--- src/rtl/fpgamath_pkg.sv ---
// Shared fixed-point math helpers for the DSP datapath blocks.
// Contents:
//   MIN_LATENCY    - shortest pipeline supported by the multiplier family
//   round_const(w) - half-LSB constant 2^(w-2) added before the >>> (w-1)
//   sat_max(w)     - largest Q1.(w-1) value,  2^(w-1)-1
//   sat_min(w)     - smallest Q1.(w-1) value, -2^(w-1)
package fpgamath_pkg;

   localparam int MIN_LATENCY = 2;

   function automatic logic signed [63:0] round_const(input int wdth);
      return 64'sd1 <<< (wdth - 2);
   endfunction

   function automatic logic signed [63:0] sat_max(input int wdth);
      return (64'sd1 <<< (wdth - 1)) - 64'sd1;
   endfunction

   function automatic logic signed [63:0] sat_min(input int wdth);
      return -(64'sd1 <<< (wdth - 1));
   endfunction

endpackage

--- src/rtl/round_sat.sv ---
// Combinational rescale of a full-width Q2.(2*WDTH-2) product back to
// Q1.(WDTH-1): optional round-half-up, arithmetic shift, and either
// saturation or two's-complement wrap on overflow.
// Ports:
//   p_i   in  2*WDTH  signed full product
//   z_o   out WDTH    signed rescaled result
//   ovf_o out 1       result did not fit in WDTH bits (saturated or wrapped)
module round_sat
   import fpgamath_pkg::*;
#(
   parameter int WDTH  = 16,
   parameter int ROUND = 1,
   parameter int SAT   = 1
) (
   input  logic signed [2*WDTH-1:0] p_i,
   output logic signed [WDTH-1:0]   z_o,
   output logic                     ovf_o
);

   localparam logic signed [WDTH-1:0] ZMAX = WDTH'(sat_max(WDTH));
   localparam logic signed [WDTH-1:0] ZMIN = WDTH'(sat_min(WDTH));

   logic signed [2*WDTH-1:0] r;
   logic signed [2*WDTH-1:0] q;
   logic        [WDTH:0]     hi;

   if (ROUND != 0) begin : g_round
      localparam logic signed [2*WDTH-1:0] RC = (2*WDTH)'(round_const(WDTH));
      // Cannot overflow: |P| <= 2^(2*WDTH-2), far below the 2*WDTH-bit limit.
      assign r = p_i + RC;
   end else begin : g_trunc
      assign r = p_i;
   end

   assign q  = r >>> (WDTH - 1);
   // Result fits only if every bit from the WDTH-bit sign upward agrees.
   assign hi = q[2*WDTH-1:WDTH-1];
   assign ovf_o = ~((&hi) | ~(|hi));

   always_comb begin
      z_o = q[WDTH-1:0];
      if ((SAT != 0) && ovf_o) begin
         z_o = q[2*WDTH-1] ? ZMIN : ZMAX;
      end
   end

endmodule

--- src/rtl/multiply_pipe.sv ---
// Pipelined signed Q1.(WDTH-1) multiplier with valid/ready flow control
// and an opaque metadata field that travels with each sample.
// Ports:
//   clk, rst_n          clock, asynchronous active-low reset
//   in_valid/in_ready   input handshake (in_ready is combinational)
//   x, y                signed operands
//   in_m                metadata, passed through unchanged
//   out_valid/out_ready output handshake
//   z, out_m, overflow  result, its metadata, and its overflow flag
//
// Handshake: advance = out_ready | ~out_valid drives every stage enable and
// in_ready. A stall freezes the whole pipe (bubbles are not collapsed), so
// each accepted sample exits exactly LATENCY advancing cycles later, in order.
//
// Stage layout: operand stage 1, LATENCY-3 extra operand delay stages (kept
// in front of the multiply so they can be retimed into DSP input registers),
// product register, output register holding rounded/saturated z. With
// LATENCY=2 the product register is omitted and the multiply feeds the
// output register directly.
module multiply_pipe
   import fpgamath_pkg::*;
#(
   parameter int WDTH    = 16,
   parameter int MWDTH   = 1,
   parameter int LATENCY = 3,
   parameter int ROUND   = 1,
   parameter int SAT     = 1
) (
   input  logic             clk,
   input  logic             rst_n,
   input  logic             in_valid,
   output logic             in_ready,
   input  logic [WDTH-1:0]  x,
   input  logic [WDTH-1:0]  y,
   input  logic [MWDTH-1:0] in_m,
   output logic             out_valid,
   input  logic             out_ready,
   output logic [WDTH-1:0]  z,
   output logic [MWDTH-1:0] out_m,
   output logic             overflow
);

   localparam int NXY = (LATENCY > MIN_LATENCY) ? LATENCY - 2 : 1;
   localparam int NM  = LATENCY - 1;

   logic                     advance;
   logic [LATENCY-1:0]       vld_q;
   logic signed [WDTH-1:0]   x_q [NXY];
   logic signed [WDTH-1:0]   y_q [NXY];
   logic [MWDTH-1:0]         m_q [NM];
   logic signed [2*WDTH-1:0] xw;
   logic signed [2*WDTH-1:0] yw;
   logic signed [2*WDTH-1:0] prod;
   logic signed [WDTH-1:0]   rs_z;
   logic                     rs_ovf;
   logic [WDTH-1:0]          z_q;
   logic [MWDTH-1:0]         out_m_q;
   logic                     ovf_q;

   assign out_valid = vld_q[LATENCY-1];
   assign advance   = out_ready | ~out_valid;
   assign in_ready  = advance;
   assign z         = z_q;
   assign out_m     = out_m_q;
   assign overflow  = ovf_q;

   always_ff @(posedge clk or negedge rst_n) begin
      if (!rst_n) begin
         vld_q <= '0;
      end else if (advance) begin
         vld_q <= {vld_q[LATENCY-2:0], in_valid};
      end
   end

   always_ff @(posedge clk or negedge rst_n) begin
      if (!rst_n) begin
         for (int i = 0; i < NXY; i++) begin
            x_q[i] <= '0;
            y_q[i] <= '0;
         end
      end else if (advance) begin
         x_q[0] <= x;
         y_q[0] <= y;
         for (int i = 1; i < NXY; i++) begin
            x_q[i] <= x_q[i-1];
            y_q[i] <= y_q[i-1];
         end
      end
   end

   always_ff @(posedge clk or negedge rst_n) begin
      if (!rst_n) begin
         for (int i = 0; i < NM; i++) begin
            m_q[i] <= '0;
         end
      end else if (advance) begin
         m_q[0] <= in_m;
         for (int i = 1; i < NM; i++) begin
            m_q[i] <= m_q[i-1];
         end
      end
   end

   // Sign-extend before multiplying so the full 2*WDTH product is exact.
   assign xw = (2*WDTH)'(x_q[NXY-1]);
   assign yw = (2*WDTH)'(y_q[NXY-1]);

   if (LATENCY > MIN_LATENCY) begin : g_prod_reg
      logic signed [2*WDTH-1:0] p_q;
      always_ff @(posedge clk or negedge rst_n) begin
         if (!rst_n) begin
            p_q <= '0;
         end else if (advance) begin
            p_q <= xw * yw;
         end
      end
      assign prod = p_q;
   end else begin : g_prod_comb
      assign prod = xw * yw;
   end

   round_sat #(
      .WDTH  (WDTH),
      .ROUND (ROUND),
      .SAT   (SAT)
   ) u_round_sat (
      .p_i   (prod),
      .z_o   (rs_z),
      .ovf_o (rs_ovf)
   );

   always_ff @(posedge clk or negedge rst_n) begin
      if (!rst_n) begin
         z_q     <= '0;
         out_m_q <= '0;
         ovf_q   <= 1'b0;
      end else if (advance) begin
         z_q     <= rs_z;
         out_m_q <= m_q[NM-1];
         ovf_q   <= rs_ovf;
      end
   end

endmodule

--- config.mk ---
export PLATFORM = ihp-sg13g2
export DESIGN_NAME = multiply_pipe
export DESIGN_NICKNAME = d
export VERILOG_FILES = /design/src/rtl/fpgamath_pkg.sv /design/src/rtl/round_sat.sv /design/src/rtl/multiply_pipe.sv
export SDC_FILE = /design/constraint.sdc
export NUM_CORES = 1
export LEC_CHECK = 0
export BUFFER_PORTS_ARGS = -buffer_cell sg13g2_buf_2
export CORE_AREA = 22 22 282 285
export CTS_CLUSTER_SIZE = 8
export DETAILED_ROUTE_END_ITERATION = 8
export DIE_AREA = 0 0 304 307
export PLACE_DENSITY = 0.69
export SLEW_MARGIN = 20
export SYNTH_ARGS = -nofsm -noshare
export SYNTH_HDL_FRONTEND = slang
export SYNTH_SLANG_ARGS = --single-unit
--- constraint.sdc ---
create_clock -name clk -period 5.15 [get_ports clk]
set_input_delay 0.2575 -clock clk [delete_from_list [all_inputs] [get_ports clk]]
set_output_delay 0.2575 -clock clk [all_outputs]
set_load 0.01 [all_outputs]
==> results of run 1 <==
## how the worst max path moves through the flow
stage,cells after the start,end,from
floorplan,34,g_prod_reg.p_q[30],x_q[1]
global placement,30,g_prod_reg.p_q[30],x_q[5]
detailed placement,30,g_prod_reg.p_q[30],x_q[5]
CTS,30,g_prod_reg.p_q[30],x_q[5]
global route,34,g_prod_reg.p_q[30],y_q[1]
finish,31,g_prod_reg.p_q[30],y_q[7]
## final cells by class
| cell class | instances | area (um2) |
|---|---|---|
| Fill cell | 4346 | 37100 |
| Multi-Input combinational cell | 2233 | 23200 |
| Sequential cell | 73 | 3580 |
| Timing Repair Buffer | 325 | 2550 |
| Clock buffer | 17 | 749 |
| Inverter | 101 | 550 |
| Clock inverter | 7 | 38.1 |
## cells by family (layout without fill, tap and decap cells)
family          count (synthesis)  count (layout)
xor+xnor                      519             519
buf+inv                       370             450
simple gates                 1032            1032
compound gates                645             645
mux                            37              37
flops                          73              73
## worst min-delay path, delay by kind of cell
kind / cells / cell delay, ps
AOI/OAI and AO/OA: 1 / 40
buffers and inverters: 1 / 60
and+or+nand+nor: 1 / 30
## sequential cells by signal, indices dropped and copies added, names as in the netlist
register and flops:
z 16, g_prod_reg.p_q 18, vld_q 3, out_m 1, y_q 16, m_q 2, overflow 1, x_q 16
## layer usage
metal	wire length (um)	vias up	global-route usage, %	share of wire (%)
Metal5	14	-	0	0.022
Metal4	4120	2	0.319	6.3
Metal3	25500	663	12.3	39
Metal2	35400	7988	24.1	54
Metal1	-	9021	-	-
## cells in the final DEF, fill, tap and decap left out, drive strengths merged
cell	synthesis	routed
a21o	62	62
a21oi	179	179
a221oi	26	26
a22oi	77	77
and2	79	79
and3	22	22
and4	9	9
buf	269	342
dfrbpq	73	73
inv	101	108
mux2	37	37
nand2	435	435
nand2b	48	48
nand3	53	53
nand3b	12	12
nand4	48	48
nor2	186	186
nor2b	33	33
nor3	33	33
nor4	9	9
o21ai	301	301
or2	57	57
or3	7	7
or4	1	1
xnor2	391	391
xor2	128	128
## through the flow
stage / hold WS, ps / utilization [%]
finish: 112 / 45.3
global route: 86.4 / 45.3
CTS: 84.5 / 44.2
detailed placement: 278 / 43.1
global placement: 273 / 43.1
floorplan: 263 / -
## timing repair
| action | in CTS | in global routing |
|---|---|---|
| hold buffers | 0 | 0 |
| setup buffers | 0 | 83 |
| endpoints found under the setup margin | 0 | 5 |
| gates resized for setup | 0 | 30 |
==> out/qor.txt, run 1 <==
Status - finished, violations left
Failing checks - fanout limit
Min-Delay Startpoint - y[14]
Clock Skew - 7.14 ps
Remaining routing DRC violations - 0
Top Family by Delay on Critical Path - compound AO/OA/AOI/OAI gates
Initial antenna violation count - 0
Core footprint - 0.0677 mm2
Post-Syn Instances - 2,676
Grt ovf - 0
Worst EP arrival - 5060 ps
Top cells by count, synth - nand2_1 (431), xnor2_1 (391), o21ai_1 (301)
CP Class - reg2reg
Worst-path clk slew - 30 ps
Max-fanout violation count - 1
CP dominant cell by count - o21ai_1
Worst-Skew Late Latency - 300 ps
Setup TNS - 0 ps
First-pass GRT wire length - 102,000 um
Largest family of logic cells by synthesized area - simple AND/OR/NAND/NOR gates
H-tree depth - 4
Yosys top cell area share - 18.8%
GRT Total Usage - 8.84%
Final min period - 4880 ps
Final setup margin - 266 ps
Crit start category - flop
CP max stage cell - a221oi_1
Clock sink count - 73
Die area - 0.0933 mm2
Pin count of the biggest net entering global routing - 17
Final-report setup violation count - 0
Layout Cells excl Fill - 2,756
Hold path depth - 3
Final Hold Fails - 0
Share of layout cells above drive strength 1 - 5.12%
DP Cell Count - 2,649
Proportion of synthesized area in mux cells - 2.23%
Cell Area, Synth - 0.0301 mm2
Compound-Gate Fraction of Synth Area - 21.2%
Top post-synthesis cells by area - xnor2_1 (19%), dfrbpq_1 (12%), nand2_1 (10%), o21ai_1 (9.1%), xor2_1 (6.2%)
Vias - 17,700
Dpl cell area - 0.0292 mm2
Post-DP HPWL - 53,800 um
Tcrit/Tclk final - 94.8%
First-pass iteration count of the detailed router - 7
Dpl ws - 119 ps
Post-route ant nets - 0
Reg2reg end - g_prod_reg.p_q[30]
Worst EP required - 5330 ps
Tap cells - 0
XOR/XNOR Fraction of Synth Area - 25.0%
Slew Limit Headroom - 79.6%
Reg2reg start - y_q[7]
Wirelength per Cell - 23.6 um
Yosys Warn Count - 1
Final Cell Area - 0.0307 mm2
# diodes - 0
FMAX - 205 MHz
IO Pins - 57
Clock buffer depth - 2
Gp weighted congestion - 0.478
Sequential element share of the synthesized area - 11.9%
Die width - 304 um
Setup slack, reg-to-reg - 270 ps
DR vias/cell - 6.41
CP Max Fanout - 8
Syn avg cell area - 11.3 um2
Row count - 69
Flop and latch count out of synthesis - 73
Buffers plus inverters on the worst setup path - 4
Post-layout net count - 2,788
Crit. End Element - flop
Worst-case reg-to-reg path depth - 31
Slew Limit Fails - 0
CTS tree - built
Simple-Gate Fraction of Synth Area - 28.5%
CP max stage delay - 340 ps
Initial drt markers - 1,128
Port Buf Inserts - 56
Count leader, synth - nand2_1
Hold Path Sink - y_q[14]
Final wirelength - 65,000 um
Max_cap viols - 0
Min-Delay Path Class - in2reg
Area growth from synthesis to layout - 1.83%
CTS Root Cell - buf_8
Synth Flop Type - dfrbpq_1
Number of global-route vias before repair - 15,900
Post-synth top area cell - xnor2_1
Total CTS buffers - 17
Post-synth cell types - 36
Mapped Nets - 2,713
Starting Density - 44.5%
Worst-Margin Slew - 512 ps
DIE HEIGHT - 307 um
Power of run 1 is left out: the tool's default activity adds up to more than one toggle a clock period on the data nets, which glitch-free logic cannot reach.
==> run 2: changes to the inputs <==
==> constraint.sdc (replaced) <==
create_clock -name clk -period 5.15 [get_ports clk]
set_input_delay 0.515 -clock clk [delete_from_list [all_inputs] [get_ports clk]]
set_output_delay 0.515 -clock clk [all_outputs]
set_load 0.01 [all_outputs]
==> out/qor.txt, run 2 (synthesized netlist as in run 1, its figures left out) <==
Status - finished, violations left (unchanged)
Failing checks - fanout limit (unchanged)
Final-report setup violation count - 0 (unchanged)
Pin count of the biggest net entering global routing - 17 (unchanged)
Clock sink count - 73 (unchanged)
GRT Total Usage - 8.88% (was 8.84%)
Post-CTS Hold Fix Bufs - 0 (unchanged)
Reg area - 0.00358 mm2 (about the same)
Largest Register - g_prod_reg.p_q (unchanged)
Dpl ws - 106 ps (was 119 ps)
Remaining routing DRC violations - 0 (unchanged)
Clock Skew - 8.19 ps (was 7.14 ps)
Grt ovf - 0 (unchanged)
Clock buffer depth - 2 (unchanged)
Post-DP HPWL - 53,300 um (was 53,800 um)
Final Cell Area - 0.0306 mm2 (was 0.0307 mm2)
First-pass GRT wire length - 102,000 um (about the same)
Gp weighted congestion - 0.477 (was 0.478)
CP dominant cell by count - o21ai_1 (unchanged)
Die area - 0.0933 mm2 (unchanged)
CP Class - reg2reg (unchanged)
Die width - 304 um (unchanged)
Tcrit/Tclk final - 92.4% (was 94.8%)
Total CTS buffers - 17 (unchanged)
Slew Limit Fails - 0 (unchanged)
Top Family by Delay on Critical Path - compound AO/OA/AOI/OAI gates (unchanged)
Initial antenna violation count - 0 (unchanged)
Worst-Margin Slew - 492 ps (was 512 ps)
Worst-path clk slew - 30 ps (about the same)
Max-fanout violation count - 1 (unchanged)
H-tree depth - 4 (unchanged)
# diodes - 0 (unchanged)
First-pass iteration count of the detailed router - 4 (was 7)
Commonest non-fill, non-tap cells in the layout - nand2_1 (431), xnor2_1 (391), o21ai_1 (301) (was nand2_1 (428), xnor2_1 (391), o21ai_1 (301))
GR Layer Usage Metal2 - 24.0% (was 24.1%)
Row count - 69 (unchanged)
Busiest metal layer after global routing - Metal2 (unchanged)
Max_cap viols - 0 (unchanged)
CTS Root Cell - buf_8 (unchanged)
Worst EP arrival - 4940 ps (was 5060 ps)
Crit. End Element - flop (unchanged)
Final wirelength - 64,700 um (was 65,000 um)
Dpl cell area - 0.0292 mm2 (about the same)
Worst EP required - 5330 ps (about the same)
Worst-Skew Late Latency - 310 ps (was 300 ps)
Initial drt markers - 1,259 (was 1,128)
Final Hold Fails - 0 (unchanged)
Final setup margin - 390 ps (was 266 ps)
CP max stage cell - xnor2_1 (was a221oi_1)
Crit start category - flop (unchanged)
Port Buf Inserts - 56 (unchanged)
Starting Density - 44.5% (unchanged)
Slew Limit Headroom - 80.4% (was 79.6%)
Min-Delay Path Class - reg2reg (was in2reg)
Metal4 capacity usage during global routing - 0.319% (unchanged)
Number of global-route vias before repair - 15,800 (was 15,900)
CTS tree - built (unchanged)
Layout Utilization - 45.1% (was 45.3%)
Tap cells - 0 (unchanged)
CP Max Fanout - 8 (unchanged)
Commonest non-fill, non-tap cell in the layout - nand2_1 (unchanged)
Fill cells - 4,335 (was 4,346)
Final min period - 4760 ps (was 4880 ps)
Multi-input logic area - 0.0232 mm2 (about the same)
IO Pins - 57 (unchanged)
Area growth from synthesis to layout - 1.48% (was 1.83%)
Buffers plus inverters on the worst setup path - 3 (was 4)
Largest register FFs - 18 (unchanged)
Post-route ant nets - 0 (unchanged)
FMAX - 210 MHz (was 205 MHz)
Post-layout net count - 2,775 (was 2,788)
Worst hold slack - 280 ps (was 112 ps)
CP max stage delay - 310 ps (was 340 ps)
Metal3 Usage GRT - 12.5% (was 12.3%)
Share of layout cells above drive strength 1 - 5.07% (was 5.12%)
DIE HEIGHT - 307 um (unchanged)
Wirelength per Cell - 23.6 um (about the same)
Vias - 17,600 (was 17,700)
DR vias/cell - 6.40 (was 6.41)
Core footprint - 0.0677 mm2 (unchanged)
## run 2: repair_timing
action                                 in CTS  in global routing
resized for setup                           0                 26
setup endpoints to repair                   0                  4
setup buffers                               0                 69
endpoints found under the hold margin       0                  0
## run 2: worst reg2reg max path: cells and delay by family (launching register included)
kind | cells | stage delay, ps
simple gates | 5 | 540
buf+inv | 3 | 370
xor+xnor | 7 | 1140
flops | 1 | 280
compound gates | 16 | 2300
## run 2: stage by stage
| step | cells | setup TNS (ps) |
|---|---|---|
| after floorplan | 2676 | 0 |
| after global placement | 2650 | 0 |
| after detailed placement | 2650 | 0 |
| after CTS | 2674 | 0 |
| after global routing | 2743 | -64.6 |
| final | 2743 | 0 |
## run 2: layout make-up
| class | instances | share of cell area [%] |
|---|---|---|
| clock inverter | 7 | 0.125 |
| sequential | 73 | 11.7 |
| multi-input combinational | 2233 | 75.9 |
| clock buffer | 17 | 2.45 |
| inverter | 101 | 1.80 |
| timing repair buffer | 312 | 8.05 |
## run 2: worst paths after layout
path                         from                 end  slack, ps  cells past startpoint
min in group asynchronous   rst_n                z[1]        460                      1
min reg2reg                 z[13]               z[13]        280                      2
min                         z[13]               z[13]        280                      2
max in group asynchronous   rst_n              y_q[4]       3710                      4
max reg2reg                x_q[7]  g_prod_reg.p_q[30]        390                     31
max                        x_q[7]  g_prod_reg.p_q[30]        390                     31
## run 2: metal layers
metal | vias up | wire length, um
Metal1 | 8980 | -
Metal2 | 7846 | 34700
Metal3 | 729 | 25600
Metal4 | 10 | 4310
Metal5 | - | 79
Power of run 2 is left out for the same reason.
==> run 3: changes to the inputs <==
clock period = 5.8 ns   (was 5.15 ns; I/O delays follow)
==> out/qor.txt, run 3 (synthesized netlist as in run 1, its figures left out) <==
CTS Root Cell - buf_8 (unchanged)
Min-Delay Path Class - reg2reg (unchanged)
Setup slack, reg-to-reg - 470 ps (was 390 ps)
IO Pins - 57 (unchanged)
Initial drt markers - 1,268 (was 1,259)
Metal4 capacity usage during global routing - 0.841% (was 0.319%)
CP dominant cell by count - o21ai_1 (unchanged)
Worst EP required - 5980 ps (was 5330 ps)
Grt ovf - 0 (unchanged)
Final min period - 5330 ps (was 4760 ps)
First-pass GRT wire length - 101,000 um (was 102,000 um)
Dpl cell area - 0.0291 mm2 (was 0.0292 mm2)
Die area - 0.0933 mm2 (unchanged)
Max-fanout violation count - 1 (unchanged)
Gp weighted congestion - 0.466 (was 0.477)
Final Hold Fails - 0 (unchanged)
GR Layer Usage Metal2 - 23.9% (was 24.0%)
Final-report setup violation count - 0 (unchanged)
CP max stage delay - 340 ps (was 310 ps)
Vias - 17,300 (was 17,600)
Layout Utilization - 44.2% (was 45.1%)
Hold Path Sink - vld_q[2] (was z[13])
Number of global-route vias before repair - 15,800 (about the same)
Largest Register - g_prod_reg.p_q (unchanged)
Largest register FFs - 18 (unchanged)
Post-DP HPWL - 53,000 um (was 53,300 um)
Worst hold slack - 283 ps (was 280 ps)
RSZ-0062 raised after global routing - no
CP Max Fanout - 8 (unchanged)
Reg2reg end - g_prod_reg.p_q[30] (unchanged)
Fill cells - 4,332 (was 4,335)
# diodes - 0 (unchanged)
Busiest metal layer after global routing - Metal2 (unchanged)
Slew Limit Fails - 0 (unchanged)
Core footprint - 0.0677 mm2 (unchanged)
Worst-case reg-to-reg path depth - 32 (was 31)
Starting Density - 44.5% (unchanged)
Slew Limit Headroom - 81.7% (was 80.4%)
Port Buf Inserts - 56 (unchanged)
Initial antenna violation count - 0 (unchanged)
Reg area - 0.00358 mm2 (unchanged)
Commonest non-fill, non-tap cells in the layout - nand2_1 (431), xnor2_1 (391), o21ai_1 (301) (unchanged)
Clock Skew - 13.8 ps (was 8.19 ps)
Hold path depth - 1 (was 2)
Row count - 69 (unchanged)
Post-CTS Hold Fix Bufs - 0 (unchanged)
Clock buffer depth - 2 (unchanged)
Reg2reg start - x_q[0] (was x_q[7])
Share of layout cells above drive strength 1 - 3.37% (was 5.07%)
Area growth from synthesis to layout - -0.699% (was 1.48%)
Crit. End Element - flop (unchanged)
DR vias/cell - 6.48 (was 6.40)
Final Cell Area - 0.0299 mm2 (was 0.0306 mm2)
Tcrit/Tclk final - 91.8% (was 92.4%)
CP Class - reg2reg (unchanged)
Crit start category - flop (unchanged)
Pin count of the biggest net entering global routing - 17 (unchanged)
Wirelength per Cell - 23.8 um (was 23.6 um)
GRT Total Usage - 8.80% (was 8.88%)
Resized cells post-CTS - 0 (unchanged)
Setup TNS - 0 ps (unchanged)
FMAX - 188 MHz (was 210 MHz)
Metal3 Usage GRT - 12.0% (was 12.5%)
CP max stage cell - a221oi_1 (was xnor2_1)
CTS tree - built (unchanged)
Commonest non-fill, non-tap cell in the layout - nand2_1 (unchanged)
H-tree depth - 4 (unchanged)
Status - finished, violations left (unchanged)
Die width - 304 um (unchanged)
Max_cap viols - 0 (unchanged)
Worst EP arrival - 5500 ps (was 4940 ps)
Failing checks - fanout limit (unchanged)
Min-Delay Startpoint - vld_q[1] (was z[13])
Postcts setup bufs - 0 (unchanged)
DIE HEIGHT - 307 um (unchanged)
Worst-Skew Late Latency - 310 ps (about the same)
Final wirelength - 63,500 um (was 64,700 um)
Worst-Margin Slew - 460 ps (was 492 ps)
Clock sink count - 73 (unchanged)
Worst-path clk slew - 30 ps (about the same)
Total CTS buffers - 17 (unchanged)
Post-route ant nets - 0 (unchanged)
Remaining routing DRC violations - 0 (unchanged)
Multi-input logic area - 0.0232 mm2 (about the same)
Post-layout net count - 2,699 (was 2,775)
Tap cells - 0 (unchanged)
First-pass iteration count of the detailed router - 5 (was 4)
==> run 3: routing by layer <==
| metal | up-vias | wire length [um] |
|---|---|---|
| Metal1 | 8829 | - |
| Metal2 | 7804 | 35000 |
| Metal3 | 642 | 24400 |
| Metal4 | 5 | 4100 |
| Metal5 | - | 17 |
==> run 3: layout make-up <==
type / count / share of cell area [%]
Multi-Input combinational cell: 2233 / 77.5
Sequential cell: 73 / 12.0
Timing Repair Buffer: 236 / 6.10
Clock buffer: 17 / 2.51
Inverter: 101 / 1.84
Clock inverter: 7 / 0.127
==> run 3: through the flow <==
step	setup WS, ps	instances
after floorplan	1720	2676
after global placement	633	2639
after detailed placement	475	2639
after CTS	506	2663
after global routing	37.1	2667
final	474	2667
==> run 3: worst max-delay path by stage <==
stage | start | to | slack, ps | cells after the start
after global placement | y_q[3] | g_prod_reg.p_q[30] | 630 | 30
after floorplan | x_q[1] | g_prod_reg.p_q[30] | 1720 | 34
after CTS | y_q[3] | g_prod_reg.p_q[30] | 510 | 30
after global routing | y_q[3] | g_prod_reg.p_q[30] | 40 | 31
after detailed placement | y_q[3] | g_prod_reg.p_q[30] | 480 | 30
final | x_q[0] | g_prod_reg.p_q[30] | 470 | 32
==> run 3: worst max-delay path, delay by kind of cell (launching register included) <==
kind | cells | cell delay [ps]
AO/OA/AOI/OAI | 20 | 3240
XOR/XNOR | 3 | 320
buffers and inverters | 4 | 680
flip-flops | 1 | 250
AND/OR/NAND/NOR | 5 | 690
Power of run 3 is left out for the same reason.
